--- config.mk ---
export PLATFORM = ihp-sg13g2
export DESIGN_NAME = para_add_sub
export DESIGN_NICKNAME = d
export VERILOG_FILES = /design/src/rtl/para_add_sub.sv
export SDC_FILE = /design/constraint.sdc
export NUM_CORES = 1
export LEC_CHECK = 0
export BUFFER_PORTS_ARGS = -buffer_cell sg13g2_buf_2
export CAP_MARGIN = 20
export CORE_AREA = 24 24 87 90
export CTS_CLUSTER_DIAMETER = 100
export DETAILED_ROUTE_END_ITERATION = 6
export DIE_AREA = 0 0 111 114
export GPL_TIMING_DRIVEN = 0
export RECOVER_POWER = 25
export SYNTH_ARGS = -nofsm -noshare
export SYNTH_HDL_FRONTEND = slang
export SYNTH_SLANG_ARGS = --single-unit
--- constraint.sdc ---
create_clock -name clk -period 1.3 [get_ports clk]
set_input_delay 0.13 -clock clk [delete_from_list [all_inputs] [get_ports clk]]
set_output_delay 0.13 -clock clk [all_outputs]
set_load 0.05 [all_outputs]
--- src/rtl/para_add_sub.sv ---
`timescale 1ns/1ps
// Purpose: WIDTH-bit ripple-carry adder/subtractor; M=1 computes A1 + ~B1 + 1, carry-out kept as result MSB.
// Latency: exactly one clk; the result for the inputs sampled at edge n is visible after edge n.
// Backpressure: none; a new result is registered every cycle with no enable or stall.
module para_add_sub #(
  parameter int WIDTH = 4
) (
  input  logic             clk,
  input  logic             rst_n,
  input  logic [WIDTH-1:0] A1,
  input  logic [WIDTH-1:0] B1,
  input  logic             M,
  output logic [WIDTH:0]   sum2
);

  // Per-stage full-adder signals; the carry chain is carried in a scalar that
  // is updated bit by bit so each stage only sees the carry of the stage below.
  logic [WIDTH-1:0] s_c;
  logic             carry_c;
  logic             b_c;
  logic [WIDTH:0]   sum2_d;
  logic [WIDTH:0]   sum2_q;

  // Ripple chain: B is conditionally inverted by M and M is also the carry-in,
  // which turns the adder into A1 + ~B1 + 1 for subtraction.
  always_comb begin
    carry_c = M;
    b_c     = 1'b0;
    s_c     = '0;
    for (int i = 0; i < WIDTH; i++) begin
      b_c     = B1[i] ^ M;
      s_c[i]  = A1[i] ^ b_c ^ carry_c;
      carry_c = (A1[i] & b_c) | (carry_c & (A1[i] ^ b_c));
    end
    sum2_d = {carry_c, s_c};
  end

  // Result register; reset clears immediately and drops any in-flight result.
  always_ff @(posedge clk or negedge rst_n) begin
    if (!rst_n) begin
      sum2_q <= '0;
    end else begin
      sum2_q <= sum2_d;
    end
  end

  assign sum2 = sum2_q;

endmodule

==> flow_summary.yaml <==
pwr:
  ir_drop_mv: 0.389
  total_power_w: 0.000467
  power_leakage_nw: 184
  powerDensity_nw_per_um2: 525
drt:
  wl_metal3_um: 650
  drt_iter0_drc: 25
  ant_nets: 0
  drc: 0
  routed_wl_um: 1550
  firstDrtPassIters: 3
  num_vias: 371
  vias_per_cell: 5.62
  wl_metal2_um: 888
  wire_per_inst_um: 23.4
  route.metal4.wl_um: 6
clock_tree:
  htreeDepth: 1
  cts_buffers: 3
  cts_resized: 0
  cts_sinks: 5
  max-clock-path-buffers: 2
  holdBufCountCts: 0
  cts_setup_buffers: 0
  cts_tree: "done"
  clk_pin_slew_ns: 0.03
  root_buffer: "buf_2"
timing:
  fin_setup_tns_ns: 0
  slew_headroom_pct: 90.0
  tightest_slew_ns: 0.250
  min_period_ns: 1.09
  fmax_mhz: 917
  maxSlewViolCount: 0
  finalSetupViolations: 0
  fin_hold_ws_ns: 0.151
  rsz0062_at_grt: "no"
  period_share_pct: 83.9
  hold_viol_final: 0
  drv_fanout: 0
synthesis:
  yosysUniqueCellTypes: 23
  syn_inst: 47
  syn_nets: 58
  yosysTopAreaCell: "dfrbpq_1"
  synthTopCellsByArea: "dfrbpq_1 (34%), xnor2_1 (12%), xor2_1 (8.0%)"
  syn_area_um2: 726
  yosysWarningCount: 1
  synth_top_area_share_pct: 33.8
  yosysMostFrequentCell: "xnor2_1"
  synth_common_cells: "xnor2_1 (6), dfrbpq_1 (5), nand2_1 (5)"
  syn_avg_cell_area_um2: 15.4
  synth_ff_type: "dfrbpq_1"
  ys_seq_area_share_pct: 33.8
  synth_seq_cells: 5
placed_design:
  portBuffers: 14
  placed_cell_area_um2: 860
  gp_congestion: 0.508
worst_hold_path:
  worstHoldPathType: "input port to flop"
  hp-start: "A1[0]"
grt:
  grt_max_degree: 9
  top_usage_layer: "Metal2"
  grt_util_all_layers_pct: 1.91
  use_metal3_pct: 2.70
  antenna_found_initial: 0
  overflow: 0
  grt_pass1_wl_um: 2520
  use_metal2_pct: 5.32
  grt_pass1_vias: 385
  metal4_usage_pct: 0
final_layout:
  drive_above_1_share_pct: 31.8
  area.growth.synth_to_final_pct: 22.7
  fin_area_um2: 891
  utilization_pct: 23.4
  n_antenna_cell: 0
  largest_reg_flops: 5
  nets: 78
floorplan:
  die_w_um: 111
  io_pins: 16
  die_h_um: 114
  start_util_pct: 19.1
  dieArea_um2: 12700
  taps: 0
  coreArea_um2: 3800
  num_rows: 16
worst_setup_path:
  required_ns: 1.32
  endpoint_kind: "flop"
  crit_chain: "buf_8 -> buf_1 -> nand2_1 -> a21o_1 -> and3_2 -> or2_2 -> mux2_1 -> and4_1"
  crit_fanout: 8
  max_stage_delay_ns: 0.17
  cp_top_family: "simple AND/OR/NAND/NOR gates"
  worstPathArrival_ns: 1.11
  worst-path-buf-inv: 2
  critPathSlowestCell: "buf_1"
  setup.worst_path.start_class: "input port"
  cp-startpoint: "M"
  critPathKind: "input port to flop"
run_status:
  status: "completed"
job:
  drv_cap: 0
==> final cells by class <==
type	count	area (um^2)
plain buffers	1	23.6
clock buffers	3	27.2
clock inverters	1	5.44
fillers	280	2910
inverters	1	7.26
multi-input cells	40	450
flip-flops and latches	5	245
repair buffers	15	132
==> metrics by stage <==
stage	instances	setup slack, ns
2_1_floorplan	47	0.330
3_3_place_gp	61	0.219
3_5_place_dp	62	0.0696
4_1_cts	66	0.218
5_1_grt	66	0.128
6_report	66	0.209
==> metal layers <==
metal,part of all wire [%],vias to the layer above
Metal4,0.39,0
Metal2,57,163
Metal5,0,-
Metal3,42,2
Metal1,-,206
==> cells in the final DEF (no fill, tap or decap), drive strengths merged <==
master   n
buf     19
xnor2    6
nand2    5
dfrbpq   5
xor2     4
nand2b   3
nand4    3
a21oi    3
o21ai    2
nor3     2
nand3    2
inv      2
or2      2
and3     2
a21o     1
mux2     1
and4     1
and2     1
nor2     1
a221oi   1
==> logic make-up (layout without fill, tap and decap cells) <==
logic type	after synthesis	count (layout)	synth area share (%)
compound gates	7	7	10.8
xor+xnor	10	10	20.0
buf+inv	2	21	4.25
flops	5	5	33.8
mux	1	1	2.50
simple gates	22	22	28.8
==> power by group <==
group / switching, W / internal, W
Sequential: 0.00000329 / 0.000237
Clock: 0.0000360 / 0.0000474
Combinational: 0.0000892 / 0.0000542
Total: 0.000128 / 0.000339
==> final timing paths <==
check | cells after the start | endpoint | slack, ns
min | 2 | sum2[0] | 0.15
min in group asynchronous | 1 | sum2[2] | 0.24
max in group asynchronous | 1 | sum2[3] | 1.04
max | 8 | sum2[3] | 0.21
(Power assumes the default switching activity.)
